[src/rtl/ssd1309_driver.sv]
// ssd1309_driver: autonomous SSD1309 4-wire SPI driver that resets the panel,
// streams the init command list, then streams a checkerboard frame forever.
module ssd1309_driver #(
    parameter int STARTUP_DELAY = 2_700_000,
    parameter int CLK_DIV = 2
) (
    input  logic clk,
    input  logic reset,
    output logic sclk,
    output logic sdin,
    output logic res,
    output logic cmd,
    output logic cs
);
    localparam int CW = $clog2(STARTUP_DELAY + 1);
    localparam int DW = CLK_DIV > 1 ? $clog2(CLK_DIV) : 1;
    localparam logic [1:0] RST_LOW = 2'd0, RST_WAIT = 2'd1, INIT = 2'd2, FRAME = 2'd3;
    logic [1:0] r_state, w_state;
    logic [CW-1:0] r_cnt, w_cnt;
    logic [DW-1:0] r_div, w_div;
    logic [4:0] r_step, w_step;
    logic [9:0] r_idx, w_idx;
    logic [7:0] w_byte;
    logic w_in_byte;
    function automatic logic [7:0] init_rom(input logic [4:0] a);
        case (a)
            5'd0:  init_rom = 8'hAE;
            5'd1:  init_rom = 8'hD5;
            5'd2:  init_rom = 8'h80;
            5'd3:  init_rom = 8'hA8;
            5'd4:  init_rom = 8'h3F;
            5'd5:  init_rom = 8'hD3;
            5'd6:  init_rom = 8'h00;
            5'd7:  init_rom = 8'h40;
            5'd8:  init_rom = 8'hA1;
            5'd9:  init_rom = 8'hC8;
            5'd10: init_rom = 8'hDA;
            5'd11: init_rom = 8'h12;
            5'd12: init_rom = 8'h81;
            5'd13: init_rom = 8'h7F;
            5'd14: init_rom = 8'hD9;
            5'd15: init_rom = 8'h22;
            5'd16: init_rom = 8'hDB;
            5'd17: init_rom = 8'h34;
            5'd18: init_rom = 8'hA4;
            5'd19: init_rom = 8'hA6;
            5'd20: init_rom = 8'h20;
            5'd21: init_rom = 8'h00;
            5'd22: init_rom = 8'h21;
            5'd23: init_rom = 8'h00;
            5'd24: init_rom = 8'h7F;
            5'd25: init_rom = 8'h22;
            5'd26: init_rom = 8'h00;
            5'd27: init_rom = 8'h07;
            5'd28: init_rom = 8'hAF;
            default: init_rom = 8'h00;
        endcase
    endfunction
    // Byte = 16 half-bit steps (even low, odd high) plus step 16 as the cs-high gap.
    always_comb begin
        w_state = r_state;
        w_cnt = r_cnt;
        w_div = r_div;
        w_step = r_step;
        w_idx = r_idx;
        if (!r_state[1]) begin
            w_cnt = r_cnt + CW'(1);
            if (r_cnt == CW'(STARTUP_DELAY)) begin
                w_state = r_state == RST_LOW ? RST_WAIT : INIT;
                w_cnt = CW'(1);
                w_div = '0;
                w_step = '0;
                w_idx = '0;
            end
        end else if (r_div != DW'(CLK_DIV - 1)) begin
            w_div = r_div + DW'(1);
        end else begin
            w_div = '0;
            w_step = r_step == 5'd16 ? 5'd0 : r_step + 5'd1;
            if (r_step == 5'd16) begin
                w_idx = (r_state == INIT && r_idx == 10'd28) ? 10'd0 : r_idx + 10'd1;
                w_state = (r_state == INIT && r_idx == 10'd28) ? FRAME : r_state;
            end
        end
    end
    assign w_in_byte = w_state[1] && w_step != 5'd16;
    assign w_byte = w_state == FRAME ? {8{w_idx[3] ^ w_idx[7]}} : init_rom(w_idx[4:0]);
    // Pins are registered from the next state so they never glitch.
    always_ff @(posedge clk) begin
        if (reset) begin
            r_state <= RST_LOW;
            r_cnt <= '0;
            r_div <= '0;
            r_step <= '0;
            r_idx <= '0;
            sclk <= 1'b0;
            sdin <= 1'b0;
            res <= 1'b0;
            cmd <= 1'b0;
            cs <= 1'b1;
        end else begin
            r_state <= w_state;
            r_cnt <= w_cnt;
            r_div <= w_div;
            r_step <= w_step;
            r_idx <= w_idx;
            sclk <= w_in_byte && w_step[0];
            sdin <= w_in_byte && w_byte[3'd7 - w_step[3:1]];
            res <= w_state != RST_LOW;
            cmd <= w_state == FRAME;
            cs <= !w_in_byte;
        end
    end
endmodule

[config.mk]
export PLATFORM = ihp-sg13g2
export DESIGN_NAME = ssd1309_driver
export DESIGN_NICKNAME = d
export VERILOG_FILES = /design/src/rtl/ssd1309_driver.sv
export SDC_FILE = /design/constraint.sdc
export NUM_CORES = 1
export LEC_CHECK = 0
export ABC_CLOCK_PERIOD_IN_PS = 3350
export BUFFER_PORTS_ARGS = -buffer_cell sg13g2_buf_1
export CAP_MARGIN = 15
export CORE_MARGIN = 22
export CORE_UTILIZATION = 25
export CTS_CLUSTER_DIAMETER = 60
export DETAILED_ROUTE_END_ITERATION = 8
export GPL_TIMING_DRIVEN = 1
export PLACE_DENSITY = 0.42
export SLEW_MARGIN = 20
export SYNTH_ARGS = -nofsm -noshare
export SYNTH_HDL_FRONTEND = slang
export SYNTH_SLANG_ARGS = --single-unit
export TNS_END_PERCENT = 5
[constraint.sdc]
create_clock -name clk -period 3.35 [get_ports clk]
set_input_delay 0.335 -clock clk [delete_from_list [all_inputs] [get_ports clk]]
set_output_delay 0.335 -clock clk [all_outputs]
set_load 0.05 [all_outputs]
[ihp-sg13g2_excerpts/config.mk]
# Some lines of ihp-sg13g2/config.mk
# A value set with ?= is a default, which the design's own settings replace.
export DONT_USE_CELLS += \
sg13g2_lgcp_1 \
sg13g2_sighold \
sg13g2_slgcp_1 \
sg13g2_dfrbp_2
export IO_PLACER_V ?= Metal2
export IO_PLACER_H ?= Metal3
export CORE_MARGIN ?= 17.5
export PLACE_DENSITY ?= 0.65
export MIN_ROUTING_LAYER    ?= Metal2
export MAX_ROUTING_LAYER    ?= Metal5
[ihp-sg13g2_excerpts/tech.lef]
# Some lines of ihp-sg13g2/lef/sg13g2_tech.lef
LAYER Metal2
  TYPE ROUTING ;
  DIRECTION VERTICAL ;
  PITCH 0.48 ;
  WIDTH 0.20 ;
END Metal2
LAYER Metal3
  TYPE ROUTING ;
  DIRECTION HORIZONTAL ;
  PITCH 0.42 ;
  WIDTH 0.20 ;
END Metal3
LAYER Metal4
  TYPE ROUTING ;
  DIRECTION VERTICAL ;
  PITCH 0.48 ;
  WIDTH 0.20 ;
END Metal4
LAYER Metal5
  TYPE ROUTING ;
  DIRECTION HORIZONTAL ;
  PITCH 0.42 ;
  WIDTH 0.20 ;
END Metal5
# Some lines of ihp-sg13g2/lef/sg13g2_stdcell.lef
SITE CoreSite
  CLASS CORE ;
  SIZE 0.48 BY 3.78 ;
END CoreSite
[ihp-sg13g2_excerpts/setRC.tcl]
# Some lines of ihp-sg13g2/setRC.tcl
# kohm/um and pF/um, for estimates until the routed wires are extracted.
set_layer_rc -layer Metal2 -resistance 2.53519E-03 -capacitance 1.69121E-04
set_layer_rc -layer Metal3 -resistance 1.54329E-03 -capacitance 1.82832E-04
set_layer_rc -layer Metal4 -resistance 6.31424E-04 -capacitance 1.66454E-04
set_layer_rc -layer Metal5 -resistance 6.84051E-04 -capacitance 8.57431E-05
set_wire_rc -signal -resistance 2.07259E-03 -capacitance 1.73072E-04
set_wire_rc -clock -resistance 2.48603E-03 -capacitance 1.44812E-04
[ihp-sg13g2_excerpts/cells.lib]
/* Excerpt of the cell library that the flow read, with its values unchanged. Cells: for some kinds
   of gate, the type with the most instances after synthesis. Some cells of the worst setup path
   after layout are included. Some of that path's arcs have their delay table, with only the index
   points near the path's slews and loads. Of an arc's conditions, only those that set its delay on
   the path are kept. Everything else is left out. */
/* ihp-sg13g2/lib/sg13g2_stdcell_typ_1p20V_25C.lib */
library (sg13g2_stdcell_typ_1p20V_25C) {
  delay_model : table_lookup;
  capacitive_load_unit (1,pf);
  leakage_power_unit : "1pW";
  time_unit : "1ns";
  voltage_unit : "1V";
  nom_temperature : 25;
  nom_voltage : 1.2;
  operating_conditions (sg13g2_stdcell_typ_1p20V_25C) {
    process : 1;
    temperature : 25;
    voltage : 1.2;
  }
  lu_table_template (TIMING_DELAY_7x7ds1) {
    variable_1 : input_net_transition;
    variable_2 : total_output_net_capacitance;
  }
  cell (sg13g2_a21o_1) {
    area : 12.7008;
    pin (X) {
      direction : "output";
      function : "((A1*A2)+B1)";
      timing () {
        related_pin : "A1";
        timing_sense : positive_unate;
        timing_type : combinational;
        when : "!B1";
        cell_rise (TIMING_DELAY_7x7ds1) {
          index_1 ("0.0186, 0.0966, 0.174");
          index_2 ("0.001, 0.0234");
          values ( \
            "0.0807687, 0.15146", \
            "0.116643, 0.187459", \
            "0.142067, 0.214006" \
          );
        }
      }
    }
    pin (A1) {
      direction : "input";
      capacitance : 0.00271758;
      rise_capacitance : 0.00270998;
      fall_capacitance : 0.00272519;
    }
    pin (A2) {
      direction : "input";
      capacitance : 0.00280734;
      rise_capacitance : 0.00285139;
      fall_capacitance : 0.00276328;
    }
    pin (B1) {
      direction : "input";
      capacitance : 0.00263163;
      rise_capacitance : 0.00269596;
      fall_capacitance : 0.00256731;
    }
  }
  cell (sg13g2_and4_1) {
    area : 14.5152;
    pin (X) {
      direction : "output";
      function : "(A*B*C*D)";
      timing () {
        related_pin : "A";
        timing_sense : positive_unate;
        timing_type : combinational;
        cell_fall (TIMING_DELAY_7x7ds1) {
          index_1 ("0.0966, 0.174, 0.3294");
          index_2 ("0.001, 0.0234, 0.039");
          values ( \
            "0.0992837, 0.157571, 0.192563", \
            "0.12202, 0.182192, 0.217401", \
            "0.154092, 0.218794, 0.254021" \
          );
        }
      }
    }
    pin (A) {
      direction : "input";
      capacitance : 0.00236977;
      rise_capacitance : 0.0023564;
      fall_capacitance : 0.00238314;
    }
    pin (B) {
      direction : "input";
      capacitance : 0.00249579;
      rise_capacitance : 0.00253026;
      fall_capacitance : 0.00246131;
    }
    pin (C) {
      direction : "input";
      capacitance : 0.00249119;
      rise_capacitance : 0.00253497;
      fall_capacitance : 0.00244741;
    }
    pin (D) {
      direction : "input";
      capacitance : 0.00249915;
      rise_capacitance : 0.00255237;
      fall_capacitance : 0.00244592;
    }
  }
  cell (sg13g2_buf_1) {
    area : 7.2576;
    pin (X) {
      direction : "output";
      function : "A";
      timing () {
        related_pin : "A";
        timing_sense : positive_unate;
        timing_type : combinational;
        cell_rise (TIMING_DELAY_7x7ds1) {
          index_1 ("0.3294, 0.6408");
          index_2 ("0.001, 0.0234");
          values ( \
            "0.132908, 0.202704", \
            "0.172056, 0.249008" \
          );
        }
      }
    }
    pin (A) {
      direction : "input";
      capacitance : 0.00226339;
      rise_capacitance : 0.00229273;
      fall_capacitance : 0.00223405;
    }
  }
  cell (sg13g2_dfrbpq_1) {
    area : 48.9888;
    cell_leakage_power : 510.516;
    pin (Q) {
      direction : "output";
      function : "IQ";
      timing () {
        related_pin : "CLK";
        timing_sense : non_unate;
        timing_type : rising_edge;
        cell_fall (TIMING_DELAY_7x7ds1) {
          index_1 ("0.0186, 0.0966, 0.174");
          index_2 ("0.001, 0.0234, 0.039, 0.0648");
          values ( \
            "0.154285, 0.209118, 0.243731, 0.300859", \
            "0.191894, 0.246853, 0.281603, 0.338701", \
            "0.217177, 0.272107, 0.306819, 0.363899" \
          );
        }
      }
    }
    pin (CLK) {
      direction : "input";
      capacitance : 0.00276968;
      rise_capacitance : 0.00296935;
      fall_capacitance : 0.00253673;
    }
    pin (D) {
      direction : "input";
      capacitance : 0.00141962;
      rise_capacitance : 0.00140953;
      fall_capacitance : 0.00142972;
    }
    pin (RESET_B) {
      direction : "input";
      capacitance : 0.00508666;
      rise_capacitance : 0.00509659;
      fall_capacitance : 0.00507838;
    }
    ff (IQ,IQN) {
      clear : "RESET_B'";
      clocked_on : "CLK";
      next_state : "D";
    }
  }
  cell (sg13g2_nand2_1) {
    area : 7.2576;
    cell_leakage_power : 81.2456;
    pin (Y) {
      direction : "output";
      function : "!(A*B)";
    }
    pin (A) {
      direction : "input";
      capacitance : 0.00288593;
      rise_capacitance : 0.00292764;
      fall_capacitance : 0.00284422;
    }
    pin (B) {
      direction : "input";
      capacitance : 0.00297812;
      rise_capacitance : 0.00309603;
      fall_capacitance : 0.0028602;
    }
  }
  cell (sg13g2_nand4_1) {
    area : 10.8864;
    pin (Y) {
      direction : "output";
      function : "!(A*B*C*D)";
      timing () {
        related_pin : "D";
        timing_sense : negative_unate;
        timing_type : combinational;
        cell_fall (TIMING_DELAY_7x7ds1) {
          index_1 ("0.0186, 0.0966, 0.174");
          index_2 ("0.001, 0.0234");
          values ( \
            "0.0829563, 0.26089", \
            "0.108794, 0.289985", \
            "0.1265, 0.313436" \
          );
        }
      }
    }
    pin (A) {
      direction : "input";
      capacitance : 0.00287103;
      rise_capacitance : 0.00290247;
      fall_capacitance : 0.00283958;
    }
    pin (B) {
      direction : "input";
      capacitance : 0.00301034;
      rise_capacitance : 0.00310698;
      fall_capacitance : 0.00291369;
    }
    pin (C) {
      direction : "input";
      capacitance : 0.00302907;
      rise_capacitance : 0.00313842;
      fall_capacitance : 0.00291972;
    }
    pin (D) {
      direction : "input";
      capacitance : 0.00299934;
      rise_capacitance : 0.00312127;
      fall_capacitance : 0.00287742;
    }
  }
  cell (sg13g2_nor2_1) {
    area : 7.2576;
    cell_leakage_power : 82.9235;
    pin (Y) {
      direction : "output";
      function : "!(A+B)";
    }
    pin (A) {
      direction : "input";
      capacitance : 0.00304068;
      rise_capacitance : 0.00301218;
      fall_capacitance : 0.00306918;
    }
    pin (B) {
      direction : "input";
      capacitance : 0.00291906;
      rise_capacitance : 0.00299277;
      fall_capacitance : 0.00284534;
    }
  }
  cell (sg13g2_nor4_2) {
    area : 21.7728;
    pin (Y) {
      direction : "output";
      function : "!(A+B+C+D)";
      timing () {
        related_pin : "B";
        timing_sense : negative_unate;
        timing_type : combinational;
        cell_rise (TIMING_DELAY_7x7ds1) {
          index_1 ("0.0186, 0.0966, 0.174");
          index_2 ("0.001, 0.0468, 0.078");
          values ( \
            "0.106402, 0.381209, 0.565723", \
            "0.131772, 0.407908, 0.592791", \
            "0.148284, 0.429142, 0.614416" \
          );
        }
      }
    }
    pin (A) {
      direction : "input";
      capacitance : 0.00575888;
      rise_capacitance : 0.00569235;
      fall_capacitance : 0.0058254;
    }
    pin (B) {
      direction : "input";
      capacitance : 0.00571716;
      rise_capacitance : 0.00569981;
      fall_capacitance : 0.0057345;
    }
    pin (C) {
      direction : "input";
      capacitance : 0.00567206;
      rise_capacitance : 0.00570015;
      fall_capacitance : 0.00564397;
    }
    pin (D) {
      direction : "input";
      capacitance : 0.00553397;
      rise_capacitance : 0.00571868;
      fall_capacitance : 0.00534926;
    }
  }
  cell (sg13g2_or4_1) {
    area : 14.5152;
    pin (X) {
      direction : "output";
      function : "(A+B+C+D)";
      timing () {
        related_pin : "B";
        timing_sense : positive_unate;
        timing_type : combinational;
        cell_fall (TIMING_DELAY_7x7ds1) {
          index_1 ("0.0186, 0.0966, 0.174");
          index_2 ("0.001, 0.0234");
          values ( \
            "0.181325, 0.268258", \
            "0.207851, 0.294941", \
            "0.227657, 0.315357" \
          );
        }
      }
    }
    pin (A) {
      direction : "input";
      capacitance : 0.00258785;
      rise_capacitance : 0.00260102;
      fall_capacitance : 0.00257468;
    }
    pin (B) {
      direction : "input";
      capacitance : 0.00249715;
      rise_capacitance : 0.00253225;
      fall_capacitance : 0.00246206;
    }
    pin (C) {
      direction : "input";
      capacitance : 0.00246439;
      rise_capacitance : 0.00251537;
      fall_capacitance : 0.00241342;
    }
    pin (D) {
      direction : "input";
      capacitance : 0.00238229;
      rise_capacitance : 0.00248657;
      fall_capacitance : 0.00227801;
    }
  }
}
# After elaboration in Yosys (flattened, before gate mapping)
# Memories as Yosys holds them, arrays and structs flattened.
# Cells that the tools add are included.
dict set report op_classes {
  add_sub_neg 5
  magnitude_cmp 1
  n_eq_ne 8
  muxes 22
  bitwise_logic 1
  reduce_logical 9
}
# op n
set op_table {}
lappend op_table {{10-bit 2-to-1 mux} 5}
lappend op_table {{22-bit by 1-bit adder with 22-bit output (second input constant)} 1}
lappend op_table {{22-bit equality test (second input constant)} 1}
lappend op_table {{22-bit 2-to-1 mux} 1}
lappend op_table {{5-bit 2-to-1 mux} 4}
lappend op_table {{10-bit by 1-bit adder with 10-bit output (second input constant)} 1}
lappend op_table {{10-bit by 5-bit equality test with 1-bit output (second input constant)} 1}
lappend op_table {{8-bit 2-to-1 mux} 1}
lappend op_table {{1-bit 2-to-1 mux} 7}
lappend op_table {{2-bit 2-to-1 mux} 3}
lappend op_table {{5-bit by 1-bit adder with 5-bit output (second input constant)} 1}
lappend op_table {{5-bit equality test (second input constant)} 1}
lappend op_table {{5-bit inequality test (second input constant)} 1}
lappend op_table {{2-bit equality test (second input constant)} 2}
lappend op_table {{1-bit logical AND} 4}
lappend op_table {{3-bit by 4-bit less-than comparator with 1-bit output (second input constant)} 1}
lappend op_table {{2-bit by 1-bit inequality test with 1-bit output (second input constant)} 2}
lappend op_table {{2-bit nonzero test} 2}
lappend op_table {{1-bit binary-select mux with 3-bit select} 1}
lappend op_table {{3-bit AND reduction} 1}
lappend op_table {{3-bit subtractor (first input constant)} 1}
lappend op_table {{2-bit logical NOT} 1}
lappend op_table {{1-bit adder (second input constant)} 1}
lappend op_table {{1-bit logical NOT} 1}
lappend op_table {{1-bit bitwise XOR} 1}
dict set report totals {
  register_bits 45
  mem_bits_ro 256
  input_bits 2
  out_inout_bits 5
  word_cells 58
  n_memories 1
}
# memory depth width read_ports rd_ports_with_merged_regs wr line
set memory_table {}
lappend memory_table {{(no name shown)} 32 8 1 0 0 26} ;# case (a)

# Depth between registers and ports, before layout
dict set report logic_depth {
  ltp_word 11
  ltp_mapped 13
  ltp_nobuf 9
}

# Worst setup path before layout
# Ideal clock, no wire load.
dict set report synth_timing {
  path_kind {reg2reg}
  from {reg r_cnt[5]}
  to {reg sdin}
  setup_time_ns 0.138
  arrival_ns 1.732
  required_ns 3.212
  slack_ns 1.479
  stages_incl_launch_ff 12
  n_path_buf 2
  synth_period_minus_slack_ns 1.871
  path_cell_list {dfrbpq_1 -> nand3_1 -> or4_1 -> buf_4 -> or4_1 -> a221oi_1 -> buf_8 -> nand3b_1 -> o21ai_1 -> nor3_1 -> or4_1 -> a221oi_1}
}
dict set report synth_between {
  elab_chain_cells 8
  elab_cells_between_ends 17
  classes_between {add/sub: 1; eq/ne: 3; mux: 9; bitwise: 1; reduce/logical: 2; memory: 1}
}
# item line
set synth_rtl {}
lappend synth_rtl {{from (decl)} 19} ;# logic [CW-1:0] r_cnt, w_cnt;
lappend synth_rtl {{from (signal assigned)} 103} ;# r_cnt <= w_cnt;
lappend synth_rtl {{22-bit equality test *} 68} ;# if (r_cnt == CW'(STARTUP_DELAY)) begin
lappend synth_rtl {{10-bit 2-to-1 mux or 2-bit 2-to-1 mux (tied branches)} 68}
lappend synth_rtl {{10-bit 2-to-1 mux or 2-bit 2-to-1 mux (tied branches)} 66} ;# if (!r_state[1]) begin
lappend synth_rtl {{memory 32 x 8 bit, or another cell as far along} --}
lappend synth_rtl {{8-bit 2-to-1 mux} 87} ;# assign w_byte = w_state == FRAME ? {8{w_idx[3] ^ w_idx[7]}} : init_rom(w_idx[4:0]);
lappend synth_rtl {{1-bit binary-select mux with 3-bit select} 108} ;# sdin <= w_in_byte && w_byte[3'd7 - w_step[3:1]];
lappend synth_rtl {{1-bit 2-to-1 mux (not written as such)} 108}
lappend synth_rtl {{1-bit logical AND *} 108}
lappend synth_rtl {{to (signal assigned)} 108}
lappend synth_rtl {{to (decl)} 10} ;# output logic sdin,
# Every way passes the cells marked *; elsewhere a longest branch is shown, timed or not. The select of a mux whose other input is x is not followed.
# A chain may end at the register's enable or synchronous reset.

# Worst setup path after layout
dict set report layout_timing {
  from {reg r_cnt[1]}
  to {reg sdin}
}
# The elaborated chain is that of the path after synthesis.

# Cells and area after synthesis, for the excerpt's cell types
# lib_cell n area_um2
set synth_cell_usage {}
lappend synth_cell_usage {nor2_1 63 457.2}
lappend synth_cell_usage {dfrbpq_1 45 2204.5}
lappend synth_cell_usage {nand2_1 35 254.0}
lappend synth_cell_usage {buf_1 19 137.9}
lappend synth_cell_usage {nand4_1 18 196.0}
lappend synth_cell_usage {and4_1 6 87.1}
lappend synth_cell_usage {or4_1 5 72.6}
lappend synth_cell_usage {a21o_1 4 50.8}
lappend synth_cell_usage {nor4_2 3 65.3}
lappend synth_cell_usage {{other types (23)} 209 2206.0}
lappend synth_cell_usage {total 407 5731.4}

# Worst setup path after layout, arc by arc
# Extracted parasitics: loads include the wires, and delays are computed at the effective capacitance, not at the whole load.
dict set report layout_path_start {
  path_kind {reg2reg}
  launch_clk_at_ns 0.1745
}
# lib_cell pins edges wire_delay_in_ns input_transition_ns fanout load_pF cell_delay_ns
set layout_arcs {}
lappend layout_arcs {dfrbpq_1 CLK->Q rise->fall 0.0000 0.0295 5 0.0255 0.2188}
lappend layout_arcs {nor4_2 B->Y fall->rise 0.0003 0.0838 2 0.0085 0.1727}
lappend layout_arcs {nand4_1 D->Y rise->fall 0.0001 0.1337 5 0.0217 0.2869}
lappend layout_arcs {or4_1 C->X fall->fall 0.0004 0.2657 4 0.0172 0.2980}
lappend layout_arcs {a221oi_1 B2->Y fall->rise 0.0002 0.0920 7 0.0383 0.4666}
lappend layout_arcs {buf_1 A->X rise->rise 0.0009 0.5252 4 0.0149 0.2037}
lappend layout_arcs {a21o_1 A1->X rise->rise 0.0002 0.0786 1 0.0040 0.1178}
lappend layout_arcs {nand4_1 D->Y rise->fall 0.0000 0.0395 1 0.0042 0.1153}
lappend layout_arcs {and4_1 A->X fall->fall 0.0000 0.1008 1 0.0043 0.1091}
lappend layout_arcs {or4_1 B->X fall->fall 0.0000 0.0281 1 0.0044 0.1979}
lappend layout_arcs {a221oi_1 B1->Y fall->rise 0.0000 0.0457 1 0.0026 0.1190}
dict set report layout_path_end {
  arrival_ns 2.4825
  required_ns 3.3885
  slack_ns 0.9060
}

==> flow_metrics.tcl <==
set metrics [dict create \
    die_w_um 195 \
    groute.usage.overall_pct 4.15 \
    setup_violations 0 \
    cts_tree "done" \
    drv_cap 0 \
    final-max-slew-violation-count 0 \
    worstSetupStartpointType "flip-flop" \
    grt_pass1_vias 2990 \
    overflow 0 \
    critPathKind "flip-flop to flip-flop" \
    cts_buffer_depth 2 \
    clock_sinks 45 \
    p_leak_uw 1.02 \
    post_cts_resized 0 \
    wl_per_cell_um 24.8 \
    grt_max_degree 9 \
    postCtsSetupBuffers 0 \
    peakVddDrop_v 0.000955 \
    synth_area_leader_cell "dfrbpq_1" \
    synth-main-ff-cell "dfrbpq_1" \
    detail-route-antenna-nets 0 \
    r2r-start "r_cnt[1]" \
    synth.area.top_cells "dfrbpq_1 38%, nor2_1 8.0%, nand2_1 4.4%, a21oi_1 3.8%, nand4_1 3.4%" \
    hold_start "r_cnt[19]" \
    io_buffers 6 \
    grt_pass1_wl_um 18500 \
    period_needed_ns 2.44 \
    dr.pass1.iters 4 \
    cp-end-kind "flip-flop" \
    cts-hold-fix-buffers 0 \
    viasPerCell 6.31 \
    nets 463 \
    cts_buffers 9 \
    hold_path.class "flip-flop to flip-flop" \
    taps 0 \
    die_height_um 195 \
    relSlewSlack_pct 79.1 \
    area_delta_synth_final_pct 8.42 \
    ctsRootBufferMaster "buf_8" \
    place.gp.congestion 0.470 \
    synthDistinctLibCells 32 \
    r2r-end "sdin" \
    syn_area_um2 5730 \
    crit_required_ns 3.39 \
    synth-seq-cells 45 \
    grt_antenna_before_repair 0 \
    max_clock_freq_mhz 409 \
    drv_fanout 0 \
    whs_path_depth 2 \
    clock_latency_ns 0.18 \
    n_antenna_cell 0 \
    rows 39 \
    drt_first_iter_violations 157 \
    drc_errors 0 \
    clkTransAtPathRegs_ns 0.03 \
    vias 2917 \
    core-area_um2 22300 \
    totalNegativeSetupSlack_ns 0 \
    worstRegToRegCells 10 \
    worstPathMaxFanout 7 \
    io_pins 7 \
    rrSetupSlack_ns 0.91 \
    start_util_pct 25.7 \
    hold_violations 0 \
    h-tree-depth 3 \
    ys.warnings.count 1 \
    min_delay_worst_endpoint "r_cnt[19]" \
    syn_area_per_cell_um2 14.1 \
    layout_commonest_cell "nor2_1" \
    crit_arrival_ns 2.48 \
    num-fill-cells 1554 \
    grt_setup_unrepaired "no" \
    yosysTopAreaCellShare_pct 38.5 \
    min_period_over_period_pct 73.0 \
    p_per_area_nw_per_um2 177 \
    yosysSeqAreaShare_pct 38.5 \
    finalWirelength_um 11500 \
    die_area_um2 38200 \
    syn_inst 407 \
    final_cell_mix "63 x nor2_1, 45 x dfrbpq_1, 45 x tiehi" \
    outcome "completed" \
    whs_ns 0.331 \
    final.setup_skew_ns 0.00493 \
    worst_pin_slew_ns 0.525 \
    drive_gt1_share_pct 2.81 \
    dpl.hpwl_um 8910 \
]
-- flip-flops by register name (all words and copies together) (netlist names) --
register / cells
r_cnt: 22
r_idx: 10
r_step: 5
r_state: 2
cmd: 1
cs: 1
r_div: 1
res: 1
sclk: 1
sdin: 1
-- cell type report --
| type | count | area (um2) | area share [%] |
|---|---|---|---|
| inverter | 8 | 43.5 | 0.701 |
| clock buffer | 9 | 212 | 3.42 |
| clock inverter | 3 | 16.3 | 0.263 |
| multi-input combinational | 321 | 3190 | 51.3 |
| timing repair buffer | 31 | 225 | 3.62 |
| tie | 45 | 327 | 5.26 |
| sequential | 45 | 2200 | 35.5 |
-- per-stage QoR --
step	setup slack [ns]	cell area, um2	power, uW	util, %	std cells
global route	0.695	6210	1130	27.9	462
floorplan	1.48	6050	751	-	451
detailed placement	0.896	5990	756	26.9	450
global placement	0.951	5990	755	26.9	450
CTS	0.887	6210	1110	27.9	462
finish	0.906	6210	1100	27.9	462
-- critical path, cell delays in order (launching register included) --
cell and delay (ns):
dfrbpq_1 0.22, nor4_2 0.17, nand4_1 0.29, or4_1 0.30
a221oi_1 0.47, buf_1 0.20, a21o_1 0.12, nand4_1 0.12
and4_1 0.11, or4_1 0.20, a221oi_1 0.12
-- metal layers --
layer / vias up / GRT usage, % / routed length [um]
Metal1: 1522 / - / -
Metal2: 1313 / 9.49 / 5530
Metal3: 82 / 7.07 / 5490
Metal4: 0 / 0.324 / 441
Metal5: - / 0 / 0
-- power by group --
group          total (uW)  internal, uW  switching [uW]
Combinational        17.8          4.40            13.3
Clock                 351           200             150
Sequential            731           729            2.43
-- logic make-up (layout without fill, tap and decap cells) --
family                 after synthesis  count (layout)  share of synthesized area [%]
AND/OR/NAND/NOR                    226             226                           36.1
other                                1              45                          0.127
XOR/XNOR                            23              23                           5.82
multiplexers                         6               6                           1.90
AO/OA/AOI/OAI                       66              66                           11.8
buffers and inverters               40              51                           5.82
flip-flops                          45              45                           38.5
-- worst max path at each step --
stage | slack [ns] | start | cells past startpoint | endpoint
final | 0.91 | r_cnt[1] | 10 | sdin
after floorplan | 1.48 | r_cnt[5] | 11 | sdin
after global placement | 0.95 | r_cnt[1] | 10 | sdin
after detailed placement | 0.90 | r_cnt[5] | 10 | sdin
after global routing | 0.69 | r_cnt[1] | 10 | sdin
after CTS | 0.89 | r_cnt[5] | 10 | sdin
-- cell usage after synthesis, types with 5 or more instances --
cell,number
nand3_1,15
and2_1,11
nand3b_1,7
mux2_1,6
a22oi_1,8
nor3_1,20
and4_1,6
and3_1,5
o21ai_1,21
a21oi_1,24
nand4_1,18
nand2b_1,11
buf_1,19
nor2b_1,13
or4_1,5
buf_2,10
inv_1,8
a221oi_1,9
xnor2_1,12
nand2_1,35
xor2_1,11
nor2_1,63
or2_1,6
dfrbpq_1,45
Note: power is estimated with default switching activity, not from simulation.
